File: src/rtl/pc_update.sv
// pc_update: writer end of the program-counter path.
// Holds the architectural PC, chooses the next PC from sequential increment
// or a redirect (exception, jump, branch), and commits each new PC into the
// file register through its write port so fetch can read it back.

module pc_update #(
   parameter logic [31:0] RESET_PC         = 32'h00000000,
   parameter logic [31:0] EXCEPTION_VECTOR = 32'h00000080,
   parameter logic [4:0]  PC_REG_INDEX     = 5'd0,
   parameter logic [31:0] INCREMENT        = 32'd4
) (
   input  logic        clock,
   input  logic        reset,
   input  logic        stall,
   input  logic        branch_taken,
   input  logic [31:0] branch_target,
   input  logic        jump,
   input  logic [31:0] jump_target,
   input  logic        exception,
   output logic        write_enable,
   output logic [4:0]  write_index,
   output logic [31:0] write_value,
   output logic [31:0] pc,
   output logic        fetch_valid,
   output logic        flush,
   output logic        misaligned
);

   typedef enum logic [1:0] {
      INIT  = 2'd0,
      RUN   = 2'd1,
      STALL = 2'd2,
      FLUSH = 2'd3
   } state_t;

   state_t      state;
   state_t      next_state;

   logic        redirect;
   logic [31:0] raw_target;
   logic [31:0] aligned_target;
   logic        target_misaligned;
   logic [31:0] sequential_pc;

   logic [31:0] next_pc;
   logic        next_fetch_valid;
   logic        next_flush;
   logic        next_misaligned;
   logic        force_write;
   logic        commit;

   // The PC always lives at one fixed file-register slot.
   assign write_index = PC_REG_INDEX;

   // Pick the highest-priority redirect target and align it; only jump and
   // branch targets can report misalignment, the exception vector never does.
   always_comb begin
      redirect          = exception | jump | branch_taken;
      raw_target        = branch_target;
      target_misaligned = 1'b0;
      if (exception) begin
         raw_target = EXCEPTION_VECTOR;
      end else if (jump) begin
         raw_target        = jump_target;
         target_misaligned = (jump_target[1:0] != 2'b00);
      end else if (branch_taken) begin
         raw_target        = branch_target;
         target_misaligned = (branch_target[1:0] != 2'b00);
      end
      aligned_target = {raw_target[31:2], 2'b00};
      sequential_pc  = pc + INCREMENT;
   end

   // Next-state and next-output selection; a redirect always beats stall,
   // and lower-priority events in the same cycle are simply dropped.
   always_comb begin
      next_state       = state;
      next_pc          = pc;
      next_fetch_valid = fetch_valid;
      next_flush       = 1'b0;
      next_misaligned  = 1'b0;
      force_write      = 1'b0;
      case (state)
         INIT: begin
            next_state       = RUN;
            next_fetch_valid = 1'b0;
            force_write      = 1'b1;
         end
         RUN, STALL: begin
            if (redirect) begin
               next_pc          = aligned_target;
               next_flush       = 1'b1;
               next_misaligned  = target_misaligned;
               next_fetch_valid = 1'b0;
               next_state       = FLUSH;
            end else if (stall) begin
               next_fetch_valid = 1'b1;
               next_state       = STALL;
            end else begin
               next_pc          = sequential_pc;
               next_fetch_valid = 1'b1;
               next_state       = RUN;
            end
         end
         FLUSH: begin
            if (redirect) begin
               next_pc          = aligned_target;
               next_flush       = 1'b1;
               next_misaligned  = target_misaligned;
               next_fetch_valid = 1'b0;
               next_state       = FLUSH;
            end else begin
               next_fetch_valid = 1'b1;
               next_state       = RUN;
            end
         end
         default: begin
            next_state = INIT;
         end
      endcase
      commit = force_write | (next_pc != pc);
   end

   // Register state and every output; write_value only moves on a commit.
   always_ff @(posedge clock) begin
      if (reset) begin
         state        <= INIT;
         pc           <= RESET_PC;
         write_enable <= 1'b0;
         write_value  <= 32'h00000000;
         fetch_valid  <= 1'b0;
         flush        <= 1'b0;
         misaligned   <= 1'b0;
      end else begin
         state        <= next_state;
         pc           <= next_pc;
         write_enable <= commit;
         if (commit) begin
            write_value <= next_pc;
         end
         fetch_valid  <= next_fetch_valid;
         flush        <= next_flush;
         misaligned   <= next_misaligned;
      end
   end

endmodule

File: config.mk
export PLATFORM = ihp-sg13g2
export DESIGN_NAME = pc_update
export DESIGN_NICKNAME = d
export VERILOG_FILES = /design/src/rtl/pc_update.sv
export SDC_FILE = /design/constraint.sdc
export NUM_CORES = 1
export LEC_CHECK = 0
export ABC_AREA = 1
export BUFFER_PORTS_ARGS = -buffer_cell sg13g2_buf_2
export CORE_MARGIN = 20
export CORE_UTILIZATION = 60
export CTS_CLUSTER_DIAMETER = 80
export CTS_CLUSTER_SIZE = 5
export DETAILED_ROUTE_END_ITERATION = 16
export GPL_ROUTABILITY_DRIVEN = 0
export PLACE_DENSITY = 0.95
export SETUP_SLACK_MARGIN = 0.3
export SYNTH_ARGS = -nofsm -noshare
export SYNTH_HDL_FRONTEND = slang
export SYNTH_SLANG_ARGS = --single-unit
File: constraint.sdc
create_clock -name clock -period 3.55 [get_ports clock]
set_input_delay 0.1775 -clock clock [delete_from_list [all_inputs] [get_ports clock]]
set_output_delay 0.1775 -clock clock [all_outputs]
set_load 0.01 [all_outputs]
File: ihp-sg13g2_excerpts/config.mk
# From ihp-sg13g2/config.mk (excerpt)
# The design's config.mk overrides what is set with ?=.
export DONT_USE_CELLS += \
sg13g2_lgcp_1 \
sg13g2_sighold \
sg13g2_slgcp_1 \
sg13g2_dfrbp_2
export CORE_MARGIN ?= 17.5
export PLACE_DENSITY ?= 0.65
export MIN_ROUTING_LAYER    ?= Metal2
export MAX_ROUTING_LAYER    ?= Metal5
File: ihp-sg13g2_excerpts/tech.lef
# From ihp-sg13g2/lef/sg13g2_tech.lef (excerpt)
LAYER Metal2
  TYPE ROUTING ;
  DIRECTION VERTICAL ;
  PITCH 0.48 ;
  WIDTH 0.20 ;
END Metal2
LAYER Metal3
  TYPE ROUTING ;
  DIRECTION HORIZONTAL ;
  PITCH 0.42 ;
  WIDTH 0.20 ;
END Metal3
LAYER Metal4
  TYPE ROUTING ;
  DIRECTION VERTICAL ;
  PITCH 0.48 ;
  WIDTH 0.20 ;
END Metal4
LAYER Metal5
  TYPE ROUTING ;
  DIRECTION HORIZONTAL ;
  PITCH 0.42 ;
  WIDTH 0.20 ;
END Metal5
# From ihp-sg13g2/lef/sg13g2_stdcell.lef (excerpt)
SITE CoreSite
  CLASS CORE ;
  SIZE 0.48 BY 3.78 ;
END CoreSite
File: ihp-sg13g2_excerpts/setRC.tcl
# From ihp-sg13g2/setRC.tcl (excerpt)
# Resistance in kohm and capacitance in pF, per um of wire. Final timing uses extracted values instead.
set_layer_rc -layer Metal2 -resistance 2.53519E-03 -capacitance 1.69121E-04
set_layer_rc -layer Metal3 -resistance 1.54329E-03 -capacitance 1.82832E-04
set_layer_rc -layer Metal4 -resistance 6.31424E-04 -capacitance 1.66454E-04
set_layer_rc -layer Metal5 -resistance 6.84051E-04 -capacitance 8.57431E-05
set_wire_rc -signal -resistance 2.07259E-03 -capacitance 1.73072E-04
set_wire_rc -clock -resistance 2.48603E-03 -capacitance 1.44812E-04
File: ihp-sg13g2_excerpts/cells.lib
/* Excerpt of the cell library that the flow read, with its values unchanged. It holds, for a
   selection of cell families, the type with the most instances after synthesis. It also covers part
   of the worst setup path after layout. Delay tables are given for some arcs of that path. Further
   tables are examples, with their first few index points only. Other cells, attributes and tables
   are omitted. */
/* ihp-sg13g2/lib/sg13g2_stdcell_typ_1p20V_25C.lib */
library (sg13g2_stdcell_typ_1p20V_25C) {
  delay_model : table_lookup;
  capacitive_load_unit (1,pf);
  leakage_power_unit : "1pW";
  time_unit : "1ns";
  voltage_unit : "1V";
  input_threshold_pct_fall : 50;
  input_threshold_pct_rise : 50;
  nom_temperature : 25;
  nom_voltage : 1.2;
  output_threshold_pct_fall : 50;
  output_threshold_pct_rise : 50;
  slew_lower_threshold_pct_fall : 20;
  slew_lower_threshold_pct_rise : 20;
  slew_upper_threshold_pct_fall : 80;
  slew_upper_threshold_pct_rise : 80;
  operating_conditions (sg13g2_stdcell_typ_1p20V_25C) {
    process : 1;
    temperature : 25;
    voltage : 1.2;
  }
  power_lut_template (POWER_7x7ds1) {
    variable_1 : input_transition_time;
    variable_2 : total_output_net_capacitance;
  }
  lu_table_template (TIMING_DELAY_7x7ds1) {
    variable_1 : input_net_transition;
    variable_2 : total_output_net_capacitance;
  }
  power_lut_template (passive_POWER_7x1ds1) {
    variable_1 : input_transition_time;
  }
  cell (sg13g2_buf_2) {
    area : 9.072;
    pin (X) {
      direction : "output";
      function : "A";
      timing () {
        related_pin : "A";
        timing_sense : positive_unate;
        timing_type : combinational;
        cell_rise (TIMING_DELAY_7x7ds1) {
          index_1 ("0.0186, 0.0966, 0.174, 0.3294, 0.6408, 1.263, 2.5074");
          index_2 ("0.001, 0.0468, 0.078, 0.1296, 0.216, 0.36, 0.6");
          values ( \
            "0.0560683, 0.126202, 0.169967, 0.241918, 0.362315, 0.562233, 0.895548", \
            "0.0935084, 0.164723, 0.20844, 0.280341, 0.400506, 0.601202, 0.934418", \
            "0.117733, 0.190429, 0.234213, 0.306203, 0.42641, 0.626761, 0.960431", \
            "0.152792, 0.229717, 0.272788, 0.344359, 0.46425, 0.664215, 0.997503", \
            "0.200937, 0.287749, 0.330368, 0.401223, 0.520785, 0.719891, 1.05289", \
            "0.26609, 0.368462, 0.411913, 0.48229, 0.601108, 0.800279, 1.13212", \
            "0.354724, 0.48041, 0.528316, 0.600564, 0.719995, 0.917843, 1.24889" \
          );
        }
      }
    }
    pin (A) {
      direction : "input";
      capacitance : 0.00261926;
    }
  }
  cell (sg13g2_dfrbpq_1) {
    area : 48.9888;
    cell_leakage_power : 510.516;
    pin (Q) {
      direction : "output";
      function : "IQ";
    }
    pin (CLK) {
      direction : "input";
      capacitance : 0.00276968;
      internal_power () {
        rise_power (passive_POWER_7x1ds1) {
          index_1 ("0.0186, 0.0966, 0.174");
          values ( \
            "0.0110468, 0.0106605, 0.0106869" \
          );
        }
      }
    }
    pin (D) {
      direction : "input";
      capacitance : 0.00141962;
    }
    pin (RESET_B) {
      direction : "input";
      capacitance : 0.00508666;
    }
    ff (IQ,IQN) {
      clear : "RESET_B'";
      clocked_on : "CLK";
      next_state : "D";
    }
  }
  cell (sg13g2_inv_1) {
    area : 5.4432;
    cell_leakage_power : 63.0032;
    pin (Y) {
      direction : "output";
      function : "!(A)";
    }
    pin (A) {
      direction : "input";
      capacitance : 0.00286745;
    }
  }
  cell (sg13g2_nand2_1) {
    area : 7.2576;
    cell_leakage_power : 81.2456;
    pin (Y) {
      direction : "output";
      function : "!(A*B)";
      internal_power () {
        related_pin : "B";
        rise_power (POWER_7x7ds1) {
          index_1 ("0.0186, 0.0966");
          index_2 ("0.001, 0.0234");
          values ( \
            "0.00191815, 0.00206323", \
            "0.00176814, 0.00192937" \
          );
        }
      }
    }
    pin (A) {
      direction : "input";
      capacitance : 0.00288593;
    }
    pin (B) {
      direction : "input";
      capacitance : 0.00297812;
    }
  }
  cell (sg13g2_nand3b_1) {
    area : 12.7008;
    pin (Y) {
      direction : "output";
      function : "!(!A_N*B*C)";
      timing () {
        related_pin : "B";
        timing_sense : negative_unate;
        timing_type : combinational;
        cell_fall (TIMING_DELAY_7x7ds1) {
          index_1 ("0.0186, 0.0966, 0.174, 0.3294, 0.6408, 1.263, 2.5074");
          index_2 ("0.001, 0.0234, 0.039, 0.0648, 0.108, 0.18, 0.3");
          values ( \
            "0.0562315, 0.19242, 0.285745, 0.439816, 0.697499, 1.12695, 1.84265", \
            "0.0810279, 0.225939, 0.319727, 0.47418, 0.73225, 1.16213, 1.87851", \
            "0.0980159, 0.25704, 0.352557, 0.507577, 0.765987, 1.19567, 1.91296", \
            "0.121287, 0.31072, 0.413477, 0.572987, 0.832639, 1.26295, 1.97972", \
            "0.153734, 0.397579, 0.516569, 0.692803, 0.964421, 1.39853, 2.11516", \
            "0.200712, 0.527741, 0.677613, 0.888549, 1.195, 1.65775, 2.38904", \
            "0.271947, 0.712413, 0.913553, 1.18291, 1.56147, 2.09513, 2.89043" \
          );
        }
      }
    }
    pin (A_N) {
      direction : "input";
      capacitance : 0.00222256;
    }
    pin (B) {
      direction : "input";
      capacitance : 0.00297309;
    }
    pin (C) {
      direction : "input";
      capacitance : 0.00298984;
    }
  }
  cell (sg13g2_nor2_1) {
    area : 7.2576;
    cell_leakage_power : 82.9235;
    pin (Y) {
      direction : "output";
      function : "!(A+B)";
      timing () {
        related_pin : "B";
        timing_sense : negative_unate;
        timing_type : combinational;
        cell_rise (TIMING_DELAY_7x7ds1) {
          index_1 ("0.0186, 0.0966, 0.174, 0.3294, 0.6408, 1.263, 2.5074");
          index_2 ("0.001, 0.0234, 0.039, 0.0648, 0.108, 0.18, 0.3");
          values ( \
            "0.0354437, 0.167884, 0.257977, 0.406183, 0.654438, 1.06774, 1.75696", \
            "0.0583183, 0.203188, 0.293381, 0.442158, 0.690831, 1.10461, 1.79402", \
            "0.0706742, 0.236449, 0.327929, 0.476635, 0.725244, 1.14, 1.82824", \
            "0.0875366, 0.294866, 0.395804, 0.54924, 0.798443, 1.21217, 1.90141", \
            "0.110238, 0.382659, 0.507416, 0.682432, 0.944948, 1.36212, 2.05097", \
            "0.139966, 0.503209, 0.664244, 0.885028, 1.19355, 1.64636, 2.34522", \
            "0.178398, 0.659607, 0.878351, 1.16965, 1.5666, 2.11326, 2.89652" \
          );
        }
      }
    }
    pin (A) {
      direction : "input";
      capacitance : 0.00304068;
    }
    pin (B) {
      direction : "input";
      capacitance : 0.00291906;
    }
  }
}
* The excerpt's cells in the synthesized netlist *
instances and area
  cell type         count  total area (um^2)
  nand2_1           234    1,698.3
  nor2_1            100    725.8
  inv_1             82     446.3
  dfrbpq_1          70     3,429.2
  nand3b_1          17     215.9
  buf_2             2      18.1
  other types (24)  335    3,133.2
  total             840    9,666.8

* Slew, load and delay along the final worst setup path *
Extracted parasitics: loads include the wires, and delays are computed at the effective capacitance, not at the whole load.

start of the path
  kind = register to register
  clock arrival at the launching flip-flop = 0.3399 ns

arc by arc
  cell type  arc       edges         input wire delay (ns)  input transition (ns)  load (pF)  cell delay (ns)  output arrival (ns)
  dfrbpq_1   CLK to Q  rise to rise  0.0000                 0.0348                 0.0410     0.2778           0.6178
  nand2_1    B to Y    rise to fall  0.0008                 0.1711                 0.0164     0.1572           0.7758
  nor3_2     B to Y    fall to rise  0.0002                 0.1202                 0.0253     0.2066           0.9827
  nand4_1    A to Y    rise to fall  0.0002                 0.1944                 0.0154     0.2373           1.2202
  nor2_1     B to Y    fall to rise  0.0001                 0.2152                 0.0215     0.2368           1.4571
  nand2_1    A to Y    rise to fall  0.0004                 0.2223                 0.0034     0.0867           1.5443
  nand2_1    A to Y    fall to rise  0.0000                 0.0643                 0.0036     0.0440           1.5883
  nand2_1    A to Y    rise to fall  0.0000                 0.0404                 0.0046     0.0523           1.6406
  nand2_1    A to Y    fall to rise  0.0000                 0.0407                 0.0035     0.0366           1.6772
  nand2_1    A to Y    rise to fall  0.0000                 0.0517                 0.0154     0.1049           1.7821
  inv_1      A to Y    fall to rise  0.0003                 0.1014                 0.0114     0.0819           1.8644
  nor2_1     B to Y    rise to fall  0.0001                 0.0672                 0.0047     0.0462           1.9107
  nor2_1     A to Y    fall to rise  0.0000                 0.0492                 0.0035     0.0664           1.9771
  nand3_1    C to Y    rise to fall  0.0000                 0.0536                 0.0076     0.1094           2.0865
  nor2b_1    A to Y    fall to rise  0.0001                 0.0879                 0.0036     0.0722           2.1588
  nand3_1    A to Y    rise to fall  0.0000                 0.0601                 0.0096     0.1123           2.2711
  nor3_2     A to Y    fall to rise  0.0002                 0.1041                 0.0210     0.1869           2.4582
  buf_2      A to X    rise to rise  0.0002                 0.1648                 0.0199     0.1446           2.6030
  buf_1      A to X    rise to rise  0.0003                 0.0547                 0.0359     0.1656           2.7688
  buf_1      A to X    rise to rise  0.0003                 0.1516                 0.0407     0.2125           2.9817
  nand3b_1   B to Y    rise to fall  0.0006                 0.1712                 0.0060     0.1330           3.1153
  nor2b_1    B_N to Y  fall to fall  0.0001                 0.0898                 0.0047     0.0984           3.2138

at the end point
  arrival = 3.2138 ns
  data required time = 3.7733 ns
  path slack = 0.5596 ns

==> flow_summary.ini <==
[global_route]
grt_pass1_wl_um = 40050
grt-ovfl-total = 0
grt_pass1_vias = 5919
grt_antenna_before_repair = 0
grt_usage_pct = 12.43
grt_max_degree = 17

[critical_path]
cp_data_required_time_ns = 3.77
slowest_stage = dfrbpq_1
crit_path_max_fanout = 8
path_class = flop to flop
worstSetupStartpointType = flop
path_cells = nand2_1 > nor3_2 > nand4_1 > nor2_1 > nand2_1 > nand2_1 > nand2_1 > nand2_1 > nand2_1 > inv_1 > nor2_1 > nor2_1 > nand3_1 > nor2b_1 > nand3_1 > nor3_2 > buf_2 > buf_1 > buf_1 > nand3b_1 > nor2b_1
critPathTopFamily = simple AND/OR/NAND/NOR gates
critPathMaxStageDelay_ns = 0.28
arrival_ns = 3.21
worst-path-buf-inv = 4
path_common_cell = nand2_1
end_kind = flop

[floorplan]
start_util_pct = 63.07
coreArea_um2 = 15330
io_pins = 143
rows = 32
tap_cells = 0
die-area_um2 = 27870
die_h_um = 166.9
die_width_um = 166.9

[drt]
ant_nets = 0
vias = 6297
drc = 0
drtIter0Drc = 522
firstDrtPassIters = 5
wire_per_inst_um = 23.92
vias_per_cell = 5.777
wl_um = 26070

[power_and_ir_drop]
power_density_nw_per_um2 = 172.4
peakVddDrop_v = 0.003661
sw_frac_of_total_pct = 22.90
finalPower_uw = 2065
net-switching-power_uw = 472.9
internal_power_uw = 1592
comb_power_share_pct = 16.4
p_seq_share_pct = 55.5
power.leakage_uw = 0.2686
p_clk_share_pct = 28.1

[cts]
cts_root_buf = buf_4
cts_buffer_depth = 2
path_clk_slew_ns = 0.03
cts_tree = done
numCtsBuffers = 17
htree_num_levels = 4
clock_sinks = 70
clk_latency_ns = 0.34

[yosys]
synth-seq-area-share_pct = 35.47
synth.avg_cell_area_um2 = 11.51
synth_area_um2 = 9667
yosys_register_bits = 70
ys_types = 30
synthCells = 840
synth_warnings = 1

[placed_design]
portBuffers = 137
pre_cts_ws_ns = 0.3288
hpwl_um = 20710
place_inst = 1056

[hold_path]
holdCritPathClass = input port to flop

[timing]
rsz0062_at_grt = no
setup_tns_ns = 0
final_hold_viol_count = 0
skew_ns = 0.01080
timing.final.crit_period_ns = 2.990
fmax_ghz = 0.3344
setup_viol = 0
worst_pin_slew_ns = 0.4538
finalMaxSlewViolations = 0
fin_crit_sh_pct = 84.24
slew_headroom_pct = 81.90
setup_slack_ns = 0.5596
drv_fanout = 1

[finish]
syn_to_final_growth_pct = 23.93
diodes = 0
drive_gt1_share_pct = 15.32
fillers = 742
nNetsFinal = 1152
fin_cells = 1090

[run_status]
violations = max-fanout violations
status = finished with violations

[run]
maxCapViolCount = 0
## logic make-up (layout without fill, tap and decap cells)
family          count (synthesis)  after routing  synth area share (%)
flops                          70             70                 35.47
other cells                     2             75                0.1502
compound gates                112            112                 10.77
xor+xnor                        5              5                0.7508
mux                             4              4                0.7508
simple gates                  520            520                 43.85
buf+inv                       127            304                 8.259
## tightest hold or removal path: cells and delay by family
kind / cells / cell delay [ns]
buffers and inverters: 1 / 0.06
AND/OR/NAND/NOR: 2 / 0.16
## power by group through the flow
stage / logic, uW / registers (uW) / clock network, uW
floorplan: 197 / 1150 / 0
global placement: 316 / 1160 / 0
detailed placement: 324 / 1160 / 0
CTS: 330 / 1150 / 588
global route: 373 / 1150 / 623
finish: 338 / 1150 / 581
## cells in the final DEF (no fill, tap or decap), types with 41 or more instances in the layout
master    count
buf_2       138
nand2_1     234
dfrbpq_1     70
a21oi_1      60
buf_1        54
tiehi        70
inv_1        92
nand3_1      64
o21ai_1      41
nor2_1       98
## layout make-up
| type | count | area [um^2] | share of cell area [%] |
|---|---|---|---|
| tie | 75 | 544.3 | 4.543 |
| multi-input combinational | 641 | 5432 | 45.34 |
| clock inverter | 10 | 54.43 | 0.4543 |
| timing repair buffer | 194 | 1675 | 13.98 |
| clock buffer | 17 | 391.9 | 3.271 |
| inverter | 83 | 453.6 | 3.786 |
| sequential | 70 | 3429 | 28.62 |
## repair_timing
| item | 4_1_cts | 5_1_grt |
|---|---|---|
| setup buffers | 0 | 6 |
| resized for setup | 0 | 2 |
| endpoints found under the hold margin | 1 | 0 |
| hold buffers | 1 | 0 |
| setup endpoints to repair | 0 | 16 |
## state kept, by name, indices dropped and copies added (netlist names)
| signal | cells |
|---|---|
| misaligned | 1 |
| flush | 1 |
| write_value | 32 |
| write_enable | 1 |
| state | 2 |
| fetch_valid | 1 |
| pc | 32 |
## metal layers
metal | routed length [um] | global-route usage, % | vias to the layer above
Metal1 | - | - | 3149
Metal2 | 13290 | 33.78 | 2745
Metal3 | 10170 | 17.00 | 399
Metal4 | 2607 | 1.123 | 4
Metal5 | 5 | 0 | -
## stage by stage
stage	util [%]	hold slack [ns]	area, um^2
floorplan	-	0.3024	10200
global placement	74.75	0.3143	11460
detailed placement	74.75	0.3174	11460
CTS	77.77	0.06813	11920
global route	78.16	0.09183	11980
finish	78.16	0.09072	11980
## synthesized netlist by cell type
cell      instances  area (um^2)
nor2_2            3        32.66
nor3_2            4        65.32
o21ai_1          41        372.0
tiehi             1        7.258
xor2_1            1        14.52
nor2b_1          38        344.7
tielo             1        7.258
buf_2             2        18.14
inv_1            82        446.3
dfrbpq_1         70         3429
and2_1            5        45.36
a22oi_1           8        86.79
nand3b_1         17        215.9
and3_1            1        12.70
a21oi_1          60        544.3
nor3_1            9        81.65
nand2_2           1        10.89
buf_4             3        43.55
xnor2_1           4        58.06
nand3_1          64        580.6
nor2_1          100        725.8
nand4_1          12        130.6
buf_1            39        283.0
nand2_1         234         1698
nor4_1            2        21.77
nand2b_1         29        263.1
a21o_1            3        38.10
mux2_1            4        72.58
inv_2             1        7.258
or2_1             1        9.072
## path summary, 6_finish.rpt
check	end	depth (start not counted)	startpoint	slack [ns]
setup / recovery	write_value[1]$_SDFFE_PP0P_	21	pc[3]$_SDFF_PP0_	0.56
hold / removal	misaligned$_SDFF_PP0_	3	branch_target[1]	0.09
setup reg to reg	write_value[1]$_SDFFE_PP0P_	21	pc[3]$_SDFF_PP0_	0.56
hold reg to reg	pc[0]$_SDFF_PP0_	2	pc[0]$_SDFF_PP0_	0.33
Power figures use the tool's default switching activity.
